**src/rtl/ddr3_test_ctrl.sv**
```systemverilog
// Write/read-back pattern tester for a MIG DDR3 user interface (256-bit app port).
// Optional first-mismatch capture ports (err_addr, err_data) enabled by DDR3_ERR_CAPTURE_EN.
module ddr3_test_ctrl #(
  parameter int unsigned NUM_WORDS = 1024,
  parameter int unsigned ADDR_STEP = 8,
  parameter logic [29:0] BASE_ADDR = 30'h0,
  parameter logic [31:0] SEED      = 32'hA5A5_0000
) (
  input  logic         ui_clk,
  input  logic         ui_clk_sync_rst,
  input  logic         init_calib_complete,
  input  logic         start,
  output logic [29:0]  app_addr,
  output logic [2:0]   app_cmd,
  output logic         app_en,
  input  logic         app_rdy,
  output logic [255:0] app_wdf_data,
  output logic [31:0]  app_wdf_mask,
  output logic         app_wdf_wren,
  output logic         app_wdf_end,
  input  logic         app_wdf_rdy,
  input  logic [255:0] app_rd_data,
  input  logic         app_rd_data_valid,
  output logic         busy,
  output logic         done,
  output logic         pass,
  output logic [15:0]  err_count
`ifdef DDR3_ERR_CAPTURE_EN
  ,
  output logic [29:0]  err_addr,
  output logic [255:0] err_data
`endif
);

  localparam logic [16:0] NW     = 17'(NUM_WORDS);
  localparam logic [29:0] STEP   = 30'(ADDR_STEP);
  localparam logic [2:0]  CMD_WR = 3'b000;
  localparam logic [2:0]  CMD_RD = 3'b001;

  typedef enum logic [2:0] {IDLE, WAIT_CAL, WRITE, READ, DRAIN, DONE} state_t;

  state_t        state, state_n;
  logic [16:0]   cmd_cnt, cmd_cnt_n;
  logic [16:0]   dat_cnt, dat_cnt_n;
  logic [16:0]   rd_cnt, rd_cnt_n;
  logic [15:0]   err_n;
  logic          en_n, wren_n, done_n, pass_n;
  logic [2:0]    cmd_n;
  logic [29:0]   addr_n;
  logic [255:0]  data_n;
  logic          cmd_acc, dat_acc, rd_take, rd_bad;
`ifdef DDR3_ERR_CAPTURE_EN
  logic [29:0]   rd_addr, rd_addr_n, err_addr_n;
  logic [255:0]  err_data_n;
`endif

  function automatic logic [255:0] pattern(input logic [16:0] idx);
    return {8{SEED ^ {15'd0, idx}}};
  endfunction

  assign cmd_acc      = app_en && app_rdy;
  assign dat_acc      = app_wdf_wren && app_wdf_rdy;
  assign rd_take      = app_rd_data_valid && (state == READ || state == DRAIN) && (rd_cnt < NW);
  assign rd_bad       = rd_take && (app_rd_data != pattern(rd_cnt));
  assign busy         = (state != IDLE) && (state != DONE);
  assign app_wdf_end  = app_wdf_wren;
  assign app_wdf_mask = '0;

  always_comb begin
    state_n   = state;
    cmd_cnt_n = cmd_cnt;
    dat_cnt_n = dat_cnt;
    rd_cnt_n  = rd_cnt;
    err_n     = err_count;
    en_n      = 1'b0;
    wren_n    = 1'b0;
    cmd_n     = app_cmd;
    addr_n    = app_addr;
    data_n    = app_wdf_data;
    done_n    = done;
    pass_n    = pass;
`ifdef DDR3_ERR_CAPTURE_EN
    rd_addr_n  = rd_addr;
    err_addr_n = err_addr;
    err_data_n = err_data;
`endif

    if (rd_take) begin
      rd_cnt_n = rd_cnt + 17'd1;
      if (rd_bad && err_count != '1) err_n = err_count + 16'd1;
`ifdef DDR3_ERR_CAPTURE_EN
      rd_addr_n = rd_addr + STEP;
      if (rd_bad && err_count == '0) begin
        err_addr_n = rd_addr;
        err_data_n = app_rd_data;
      end
`endif
    end

    case (state)
      IDLE: if (start) state_n = WAIT_CAL;

      WAIT_CAL: if (init_calib_complete) begin
        state_n   = WRITE;
        cmd_cnt_n = '0;
        dat_cnt_n = '0;
        rd_cnt_n  = '0;
        err_n     = '0;
        cmd_n     = CMD_WR;
        addr_n    = BASE_ADDR;
        wren_n    = 1'b1;
        data_n    = pattern('0);
`ifdef DDR3_ERR_CAPTURE_EN
        rd_addr_n  = BASE_ADDR;
        err_addr_n = '0;
        err_data_n = '0;
`endif
      end

      WRITE: begin
        if (!init_calib_complete) begin
          state_n = DONE;
          done_n  = 1'b1;
          pass_n  = 1'b0;
        end else if (cmd_cnt == NW && dat_cnt == NW) begin
          state_n   = READ;
          cmd_cnt_n = '0;
          cmd_n     = CMD_RD;
          addr_n    = BASE_ADDR;
          en_n      = 1'b1;
        end else begin
          cmd_cnt_n = cmd_cnt + {16'd0, cmd_acc};
          dat_cnt_n = dat_cnt + {16'd0, dat_acc};
          if (cmd_acc) addr_n = app_addr + STEP;
          // A command is only offered for a word whose data has already transferred,
          // so data leads by 1..2 words and can never fall behind.
          en_n = (app_en && !app_rdy) || (cmd_cnt_n < NW && cmd_cnt_n < dat_cnt_n);
          if (app_wdf_wren && !app_wdf_rdy) begin
            wren_n = 1'b1;
          end else if (dat_cnt_n < NW && (dat_cnt_n - cmd_cnt_n) < 17'd2) begin
            wren_n = 1'b1;
            data_n = pattern(dat_cnt_n);
          end
        end
      end

      READ: begin
        if (!init_calib_complete) begin
          state_n = DONE;
          done_n  = 1'b1;
          pass_n  = 1'b0;
        end else begin
          cmd_cnt_n = cmd_cnt + {16'd0, cmd_acc};
          if (cmd_acc) addr_n = app_addr + STEP;
          en_n = (app_en && !app_rdy) || (cmd_cnt_n < NW);
          if (cmd_cnt_n == NW) state_n = DRAIN;
        end
      end

      DRAIN: begin
        if (!init_calib_complete) begin
          state_n = DONE;
          done_n  = 1'b1;
          pass_n  = 1'b0;
        end else if (rd_cnt == NW) begin
          state_n = DONE;
          done_n  = 1'b1;
          pass_n  = (err_count == '0);
        end
      end

      DONE: if (start) begin
        state_n = WAIT_CAL;
        done_n  = 1'b0;
        pass_n  = 1'b0;
      end

      default: state_n = IDLE;
    endcase
  end

  always_ff @(posedge ui_clk) begin
    if (ui_clk_sync_rst) begin
      state        <= IDLE;
      cmd_cnt      <= '0;
      dat_cnt      <= '0;
      rd_cnt       <= '0;
      err_count    <= '0;
      app_en       <= 1'b0;
      app_wdf_wren <= 1'b0;
      app_cmd      <= '0;
      app_addr     <= BASE_ADDR;
      app_wdf_data <= '0;
      done         <= 1'b0;
      pass         <= 1'b0;
`ifdef DDR3_ERR_CAPTURE_EN
      rd_addr      <= BASE_ADDR;
      err_addr     <= '0;
      err_data     <= '0;
`endif
    end else begin
      state        <= state_n;
      cmd_cnt      <= cmd_cnt_n;
      dat_cnt      <= dat_cnt_n;
      rd_cnt       <= rd_cnt_n;
      err_count    <= err_n;
      app_en       <= en_n;
      app_wdf_wren <= wren_n;
      app_cmd      <= cmd_n;
      app_addr     <= addr_n;
      app_wdf_data <= data_n;
      done         <= done_n;
      pass         <= pass_n;
`ifdef DDR3_ERR_CAPTURE_EN
      rd_addr      <= rd_addr_n;
      err_addr     <= err_addr_n;
      err_data     <= err_data_n;
`endif
    end
  end

endmodule

```
**config.mk**
```make
export PLATFORM = asap7
export DESIGN_NAME = ddr3_test_ctrl
export DESIGN_NICKNAME = d
export VERILOG_FILES = /design/src/rtl/ddr3_test_ctrl.sv
export SDC_FILE = /design/constraint.sdc
export NUM_CORES = 1
export LEC_CHECK = 0
export ABC_AREA = 1
export BUFFER_PORTS_ARGS = -buffer_cell BUFx2_ASAP7_75t_R
export CELL_PAD_IN_SITES_DETAIL_PLACEMENT = 1
export CELL_PAD_IN_SITES_GLOBAL_PLACEMENT = 1
export CORE_UTILIZATION = 37
export CORNER = WC
export CTS_BUF_LIST = BUFx8_ASAP7_75t_R
export DETAILED_ROUTE_END_ITERATION = 8
export PLACE_DENSITY = 0.89
export SLEW_MARGIN = 20
export SYNTH_ARGS = -nofsm -noshare
export SYNTH_HDL_FRONTEND = slang
export SYNTH_SLANG_ARGS = --single-unit
```
**constraint.sdc**
```tcl
# times in ps, capacitances in fF
create_clock -name ui_clk -period 1035 [get_ports ui_clk]
set_clock_uncertainty 10 [all_clocks]
set_input_delay 258.75 -clock ui_clk [delete_from_list [all_inputs] [get_ports ui_clk]]
set_output_delay 258.75 -clock ui_clk [all_outputs]
set_load 0.5 [all_outputs]
```
==> impl_metrics.ini, run 1 <==
[run_status]
status = finished, final reports clean

[finish]
num_antenna_cells = 0
multiInputGateArea_um2 = 110.1
final_util_pct = 42.77
drive_above_1_share_pct = 43.86
mostFrequentLayoutCell = BUFx2
seq_area_um2 = 34.99
fill_cells = 3302
areaGrowthSynthToFinish_pct = 14.74
layout_common_cells = BUFx2, INVx1, NOR2x1
nNetsFinal = 2205

[flow_run]
maxCapViolCount = 0

[worst_setup_path]
critPathLaunchType = input port
critPathMaxStageDelay_ps = 72
cp-end-kind = flop
required_ps = 1086
critical_path_buf_inv_count = 2
cp_max_fo = 11
critPathArrivalTime_ps = 954
cp_top_family = simple AND/OR/NAND/NOR gates
cpMostUsedCell = NAND2x1
criticalPathCategory = input port to flop
cp_cell_sequence = BUFx2 > INVx4 > NOR2x2 > NAND2x2 > NOR2x2 > NAND3x1 > XOR2x2 > XOR2x2 > NAND2x1 > NOR2x1 > NAND2x1 > NAND2x1 > NAND2x1 > AND3x1 > NAND2x1 > NOR2x1 > AND2x2 > OAI21x1 > AOI21x1
cpMaxStageDelayCell = AND2x2

[die]
ios = 606
dieArea_um2 = 576.3
fp-row-count = 81
die_y_um = 24.01
die_w_um = 24.01
start_util_pct = 37.28
core_um2 = 480.7

[drt]
first_pass_iters = 4
wirelength_mm = 5.447
m2_length_mm = 1.920
wl_m4_um = 674
wl_per_cell_um = 2.574
m3_length_mm = 2.468
dr.first_iter.drc_count = 250
via_count = 14600
drc = 0
ant_nets = 0
vias_per_cell = 6.899

[clock_network]
root_buffer = BUFx8
tritoncts = done
post-cts-setup-buffers = 0
cts.reportedPaths.clkPinSlew_ps = 23
clk-insertion-delay-late_ps = 93
clockBufferDepth = 2
cts_buffers = 17
cts.sinks = 120
cts_resized = 0
htreeDepth = 4
cts_hold_buf = 0

[logic_synthesis]
synth_cell_types = 40
synthTopCellsByArea = DFFHQNx1, BUFx2, XOR2x2
yosys.area.top_type_share_pct = 19.53
synth-seq-cells = 120
ys_warn_count = 1
syn_inst = 1640
synth_area_um2 = 179.2
ys_seq_area_share_pct = 19.53
yosys.area.top_type = DFFHQNx1
synth.avg_cell_area_um2 = 0.1093

[timing]
setup_viol = 0
report.final.slew_viol_count = 0
hold_viol = 0
rsz0062_at_grt = false
min_period_ps = 903.1
timing.slew.headroom_pct = 23.69
timing_worst_slew_pin_value_ps = 244.2
finalCritPeriodShare_pct = 87.25
max_freq_mhz = 1107
tns_ps = 0

[power]
ir_worst_vdd_mv = 1.310
power_density_nw_per_um2 = 1682
leakage_nw = 2852

[placement]
dp_hpwl_mm = 4.657
io_buffers = 504
finalWeightedCongestion = 0.6307

[grt]
grt_max_degree = 57
grt_pass1_wl_mm = 8.094
gr-usage-all-layers_pct = 11.07
grt_pass1_vias = 14570
grt_remaining_overflow = 0

[min_path]
hp-class = flop to flop
==> through the flow <==
stage	hold slack, ps	instances	setup WS [ps]	area, um2	power [mW]
5_1_grt	79.97	2116	116.7	205.6	0.3579
3_5_place_dp	76.87	2082	45.36	200.7	0.2498
6_report	73.91	2116	131.9	205.6	0.3459
2_1_floorplan	66.50	1740	133.1	183.6	0.2318
3_3_place_gp	73.61	2082	65.15	200.7	0.2471
4_1_cts	77.08	2114	140.4	205.3	0.3465
==> cell usage after synthesis, drive strengths merged <==
cell type  number
XNOR2          65
INV           208
DFFHQN        120
BUF           329
AOI21          57
OR5             8
OA21           29
AO22            9
NOR2          169
TIELO           1
AND2           66
AND4           37
OAI21          51
OAI22           1
AND3           76
OR4            17
NAND2         122
AOI22           1
AO21           42
AND5           34
OR3            13
AO32           12
NOR3           14
XOR2          114
AOI211          2
OR2             3
MAJ             4
OA211           8
NAND3          27
FA              1
==> logic make-up (layout without fill, tap and decap cells) <==
group / Yosys count / count (layout) / synth area share, %
flip-flops: 120 / 120 / 19.53
AO/OA/AOI/OAI: 212 / 212 / 13.05
other: 1 / 101 / 0.02441
adder cells (fa/ha/maj): 5 / 5 / 0.4068
AND/OR/NAND/NOR: 586 / 586 / 31.94
buffers and inverters: 537 / 751 / 19.02
XOR/XNOR: 179 / 179 / 16.03
==> final timing paths <==
path,from,end,slack (ps),depth (start not counted)
min reg2reg,app_wdf_data[240],app_wdf_data[240],74,1
min,app_wdf_data[240],app_wdf_data[240],74,1
max reg2reg,dat_cnt[1],app_wdf_data[226],207,19
max,app_rdy,app_wdf_data[240],132,19
==> sequential cells by signal, indices dropped and copies added (netlist names) <==
signal and cells:
app_wdf_data 18, app_addr 27, app_wdf_end 1, state 3, pass 1, app_en 1
dat_cnt 17, cmd_cnt 17, rd_cnt 17, err_count 16, done 1, app_cmd 1
==> power breakdown <==
group          leakage [nW]  internal, mW  switching, mW  total (mW)
combinational          2470        0.0596         0.0641       0.126
clock                  78.6        0.0511         0.0482      0.0994
sequential              302         0.115        0.00502       0.120
==> metal layers <==
layer / GRT usage [%] / part of all wire [%]
M7: 0 / 0
M6: 0.4456 / 0.42
M5: 4.731 / 6.6
M4: 5.476 / 12
M3: 21.31 / 45
M2: 22.65 / 35
==> final cells by class <==
| cell class | count | area share, % |
|---|---|---|
| timing repair buffer | 511 | 18.20 |
| sequential | 120 | 17.02 |
| multi-input combinational | 982 | 53.53 |
| inverter | 208 | 4.581 |
| tie | 101 | 2.149 |
| clock buffer | 18 | 1.532 |
| clock inverter | 14 | 0.6879 |
| tap | 162 | 2.298 |
No activity file was read; power rests on OpenSTA's default activity.
==> run 2: changes to the inputs <==
--- a/config.mk
+++ b/config.mk
@@ -9,11 +9,12 @@
 export BUFFER_PORTS_ARGS = -buffer_cell BUFx2_ASAP7_75t_R
 export CELL_PAD_IN_SITES_DETAIL_PLACEMENT = 1
 export CELL_PAD_IN_SITES_GLOBAL_PLACEMENT = 1
-export CORE_UTILIZATION = 37
+export CORE_ASPECT_RATIO = 1.25
+export CORE_UTILIZATION = 40
 export CORNER = WC
 export CTS_BUF_LIST = BUFx8_ASAP7_75t_R
 export DETAILED_ROUTE_END_ITERATION = 8
-export PLACE_DENSITY = 0.89
+export PLACE_DENSITY = 0.95
 export SLEW_MARGIN = 20
 export SYNTH_ARGS = -nofsm -noshare
 export SYNTH_HDL_FRONTEND = slang
==> constraint.sdc (replaced) <==
# times in ps, capacitances in fF
create_clock -name ui_clk -period 1095 [get_ports ui_clk]
set_clock_uncertainty 10 [all_clocks]
set_input_delay 273.75 -clock ui_clk [delete_from_list [all_inputs] [get_ports ui_clk]]
set_output_delay 273.75 -clock ui_clk [all_outputs]
set_load 0.5 [all_outputs]
==> impl_metrics.ini, run 2 (same netlist as run 1, synthesis figures left out) <==
[clock_network]
htreeDepth = 4
cts.reportedPaths.clkPinSlew_ps = 24
cts_buffers = 17
clockBufferDepth = 2
cts_resized = 0
post-cts-setup-buffers = 0
cts_hold_buf = 0
tritoncts = done
cts.sinks = 120
clk-insertion-delay-late_ps = 92
root_buffer = BUFx8

[finish]
layout.cells.non_filler = 2129
num_antenna_cells = 0
top_regs = app_addr: 27 flops, app_wdf_data: 18 flops
fill_cells = 3217
drive_above_1_share_pct = 43.79
mostFrequentLayoutCell = BUFx2
layout_common_cells = BUFx2, INVx1, NOR2x1
largest_register_ffs = 27
regMostFlops = app_addr
multiInputGateArea_um2 = 110.1
final_util_pct = 46.36
nNetsFinal = 2206
fin_area_um2 = 205.8
areaGrowthSynthToFinish_pct = 14.86
seq_area_um2 = 34.99

[worst_setup_path]
rr_startpoint = dat_cnt[2]
cp-startpoint = app_rdy
cp-end-kind = flop
critPathArrivalTime_ps = 992
criticalPathCategory = input port to flop
cp_max_fo = 16
r2r_setup_slack_ps = 235
cp-endpoint = app_wdf_data[227]
rr_endpoint = app_wdf_data[227]
required_ps = 1146
r2r_cells = 20
critPathLaunchType = input port

[timing]
max_freq_mhz = 1063
min_period_ps = 940.3
tns_ps = 0
rsz0062_at_grt = false
timing.slew.headroom_pct = 26.28
report.final.slew_viol_count = 0
hold_viol = 0
holdWs_ps = 69.28
timing_worst_slew_pin_value_ps = 235.9
setup_slack_ps = 154.7
finalCritPeriodShare_pct = 85.87
setup_viol = 0

[die]
start_util_pct = 40.36
die_y_um = 25.66
core_um2 = 444.0
die_w_um = 20.93
fp-row-count = 87
ios = 606
dieArea_um2 = 537.1

[drt]
first_pass_iters = 4
dr.first_iter.drc_count = 194
ant_nets = 0
drc = 0
wirelength_mm = 5.343
wl_per_cell_um = 2.510
via_count = 14450
vias_per_cell = 6.787

[placement]
io_buffers = 504
dp.cells = 2097
dpl_cell_area_um2 = 201.4
dp_hpwl_mm = 4.637
finalWeightedCongestion = 0.6292
dp_slack_ps = 66.84

[min_path]
hp-class = flop to flop

[power]
clock_power_share_pct = 28.8
ir_worst_vdd_mv = 0.9572
p_comb_share_pct = 36.7
seq_power_share_pct = 34.6
p_sw_mw = 0.1089
swShare_pct = 33.10
leakage_nw = 2848
power_density_nw_per_um2 = 1598
finalPower_mw = 0.3290
p_int_mw = 0.2172

[run_status]
status = finished, final reports clean

[grt]
grt_pass1_wl_mm = 7.919
grt_max_degree = 57
grt_pass1_vias = 14630
grt_remaining_overflow = 0
gr-usage-all-layers_pct = 11.65

[flow_run]
maxCapViolCount = 0
-- run 2: worst min path at each step --
stage                              endpoint         startpoint  cells past startpoint  slack (ps)
after floorplan           app_wdf_data[240]  app_wdf_data[240]                      1          67
after global placement    app_wdf_data[240]  app_wdf_data[240]                      1          70
after detailed placement  app_wdf_data[240]  app_wdf_data[240]                      1          70
after CTS                 app_wdf_data[240]  app_wdf_data[240]                      1          71
after global routing      app_wdf_data[240]  app_wdf_data[240]                      1          76
final                     app_wdf_data[240]  app_wdf_data[240]                      1          69
-- run 2: cell type report --
type                            count  share of cell area, %
Tie cell                          101                  2.147
Sequential cell                   120                  17.00
Tap cell                          174                  2.465
Clock inverter                     12                 0.4463
Inverter                          208                  4.576
Clock buffer                       20                  1.700
Multi-Input combinational cell    982                  53.48
Timing Repair Buffer              512                  18.19
-- run 2: power by group through the flow --
stage | Combinational (mW) | Clock (mW) | Sequential [mW]
final | 0.121 | 0.0947 | 0.114
after detailed placement | 0.121 | 0 | 0.117
after floorplan | 0.104 | 0 | 0.115
after CTS | 0.122 | 0.0957 | 0.114
after global routing | 0.127 | 0.0995 | 0.114
after global placement | 0.118 | 0 | 0.117
-- run 2: worst max-delay path, cell delays in order --
cell and delay (ps):
BUFx2 34, INVx4 17, NOR3x1 38, NAND2x1 56, INVx1 25, NOR2x1 33, NAND2x1 36, NAND2x1 42
OAI21x1 28, AOI21x1 39, OAI21x1 38, NAND3x1 33, NAND2x1 23, XOR2x2 45, NAND3x1 28, NOR2x1 30
AOI21x1 20, BUFx2 87, OAI21x1 34, AOI21x1 22
-- run 2: metal layers --
metal	vias up	GRT usage (%)	wire length [um]	share of wire, %
M1	5517	-	-	-
M2	7608	21.36	1728	32
M3	1060	25.05	2669	50
M4	265	6.253	702	13
M5	0	3.955	243	4.5
M6	0	0	0	0
M7	-	0	0	0
==> run 3: changes to the inputs <==
--- a/config.mk
+++ b/config.mk
@@ -5,16 +5,16 @@
 export SDC_FILE = /design/constraint.sdc
 export NUM_CORES = 1
 export LEC_CHECK = 0
-export ABC_AREA = 1
 export BUFFER_PORTS_ARGS = -buffer_cell BUFx2_ASAP7_75t_R
 export CELL_PAD_IN_SITES_DETAIL_PLACEMENT = 1
 export CELL_PAD_IN_SITES_GLOBAL_PLACEMENT = 1
 export CORE_ASPECT_RATIO = 1.25
-export CORE_UTILIZATION = 40
+export CORE_MARGIN = 1
+export CORE_UTILIZATION = 39
 export CORNER = WC
 export CTS_BUF_LIST = BUFx8_ASAP7_75t_R
 export DETAILED_ROUTE_END_ITERATION = 8
-export PLACE_DENSITY = 0.95
+export PLACE_DENSITY = 0.94
 export SLEW_MARGIN = 20
 export SYNTH_ARGS = -nofsm -noshare
 export SYNTH_HDL_FRONTEND = slang
==> impl_metrics.ini, run 3 <==
[run_status]
status = finished, final reports clean

[clock_network]
root_buffer = BUFx8
cts.reportedPaths.clkPinSlew_ps = 24
tritoncts = done
cts.sinks = 120
cts_resized = 0
clockBufferDepth = 2
cts_buffers = 17
post-cts-setup-buffers = 0
cts_hold_buf = 0
clk-insertion-delay-late_ps = 95
htreeDepth = 4

[timing]
tns_ps = 0
report.final.slew_viol_count = 0
holdWs_ps = 70.54
rsz0062_at_grt = false
setup_viol = 0
min_period_ps = 1002
timing.slew.headroom_pct = 36.47
finalCritPeriodShare_pct = 91.47
max_freq_mhz = 998.4
timing_worst_slew_pin_value_ps = 203.3
hold_viol = 0

[drt]
vias_per_cell = 7.370
drc = 0
m2_length_mm = 1.782
ant_nets = 0
dr.first_iter.drc_count = 290
first_pass_iters = 4
wl_m4_um = 819
m3_length_mm = 2.686
via_count = 14810
wl_per_cell_um = 2.772
wirelength_mm = 5.569

[logic_synthesis]
synthTopCellsByArea = DFFHQNx1, BUFx2, XNOR2x2
yosys.area.top_type = DFFHQNx1
synthFlopType = DFFHQNx1
synthXorXnorAreaFrac_pct = 12.28
yosys.area.top_type_share_pct = 20.76
ys_warn_count = 1
synth.most_common_cell = BUFx2
synthAdderAreaFrac_pct = 0.7439
synthSimpleGateAreaFrac_pct = 31.10
synth.avg_cell_area_um2 = 0.1110
synth_cell_types = 41
synth_compound_area_share_pct = 16.44
synthArstFlopShare_pct = 0
syn_inst = 1519
synth_area_um2 = 168.5
ys_seq_area_share_pct = 20.76
netlist_top_cells_count = BUFx2, INVx1, DFFHQNx1
synth-seq-cells = 120
synth_comb_area_leader = simple AND/OR/NAND/NOR gates

[power]
leakage_nw = 2804
p_int_mw = 0.2101
p_sw_mw = 0.1054
power_density_nw_per_um2 = 1624
clock_power_share_pct = 29.1
p_comb_share_pct = 35.7
ir_worst_vdd_mv = 0.8332
swShare_pct = 33.11
seq_power_share_pct = 35.2

[placement]
finalWeightedCongestion = 0.6478
dp_hpwl_mm = 4.791
io_buffers = 504

[grt]
gr-usage-all-layers_pct = 12.34
grt_remaining_overflow = 0
grt_max_degree = 57
grt_pass1_vias = 14410
grt_pass1_wl_mm = 8.101

[finish]
areaGrowthSynthToFinish_pct = 16.28
top_regs = app_addr: 27 flops, app_wdf_data: 18 flops
mostFrequentLayoutCell = BUFx2
nNetsFinal = 2090
layout_common_cells = BUFx2, INVx1, DFFHQNx1
regMostFlops = app_addr
num_antenna_cells = 0
largest_register_ffs = 27
fill_cells = 3013
drive_above_1_share_pct = 49.16

[worst_setup_path]
r2r_setup_slack_ps = 110
required_ps = 1154
cp-end-kind = flop
criticalPathCategory = input port to flop
critPathArrivalTime_ps = 1060
critPathLaunchType = input port
cp_max_fo = 10

[die]
die_w_um = 20.59
fp-row-count = 85
core_um2 = 425.1
ios = 606
dieArea_um2 = 519.8
start_util_pct = 39.65
die_y_um = 25.24

[min_path]
hp-class = flop to flop

[flow_run]
maxCapViolCount = 0
-- run 3: cell families (layout without fill, tap and decap cells) --
family	Yosys count	in the layout
AND/OR/NAND/NOR	549	549
AO/OA/AOI/OAI	226	226
buffers and inverters	485	705
flip-flops	120	120
other	1	101
XOR/XNOR	129	129
adder cells (fa/ha/maj)	9	9
-- run 3: power groups by stage --
| stage | logic, mW | registers [mW] | clock network [mW] |
|---|---|---|---|
| after floorplan | 0.0939 | 0.114 | 0 |
| after global placement | 0.111 | 0.116 | 0 |
| after detailed placement | 0.113 | 0.116 | 0 |
| after CTS | 0.113 | 0.112 | 0.0928 |
| after global routing | 0.119 | 0.112 | 0.0965 |
| final | 0.114 | 0.112 | 0.0925 |
-- run 3: cell type report --
class / instances / area, um2 / share of cell area [%]
Tie cell: 101 / 4.418 / 2.254
Inverter: 138 / 6.065 / 3.095
Clock buffer: 17 / 2.974 / 1.518
Timing Repair Buffer: 535 / 39.22 / 20.01
Tap cell: 170 / 4.957 / 2.529
Sequential cell: 120 / 34.99 / 17.85
Clock inverter: 15 / 1.283 / 0.6547
Multi-Input combinational cell: 913 / 102.1 / 52.08
-- run 3: worst max-delay path: stages --
cell and delay [ps]:
BUFx2 32, INVx1 25, OR4x1 90, OR5x1 105, XOR2x2 75, XNOR2x2 67
OR4x1 67, BUFx2 39, AOI221x1 23, OA211x2 44, AND5x1 75, AND4x1 89
AO32x1 49
-- run 3: stage by stage --
step / instances / setup WS (ps) / instance area [um2] / util (%) / total power [mW]
6_report: 2009 / 93.41 / 196.0 / 46.11 / 0.3182
3_3_place_gp: 1975 / 19.07 / 191.4 / 45.02 / 0.2264
5_1_grt: 2009 / 81.47 / 196.0 / 46.11 / 0.3277
2_1_floorplan: 1619 / 4.838 / 172.9 / - / 0.2074
3_5_place_dp: 1975 / 4.354 / 191.4 / 45.02 / 0.2289
4_1_cts: 2007 / 103.0 / 195.6 / 46.02 / 0.3184
-- run 3: final timing paths --
kind,cells past startpoint,from,endpoint
max,13,app_rdy,app_wdf_data[233]
min reg2reg,1,app_wdf_data[240],app_wdf_data[240]
min,1,app_wdf_data[240],app_wdf_data[240]
max reg2reg,12,dat_cnt[5],app_wdf_data[233]
-- run 3: layer usage --
layer	GRT usage (%)	part of all wire, %	vias to the layer above
M7	0	0.072	-
M6	0	0.072	2
M5	3.904	4.9	6
M4	7.276	15	301
M3	25.69	48	1276
M2	23.24	32	7748
M1	-	-	5473
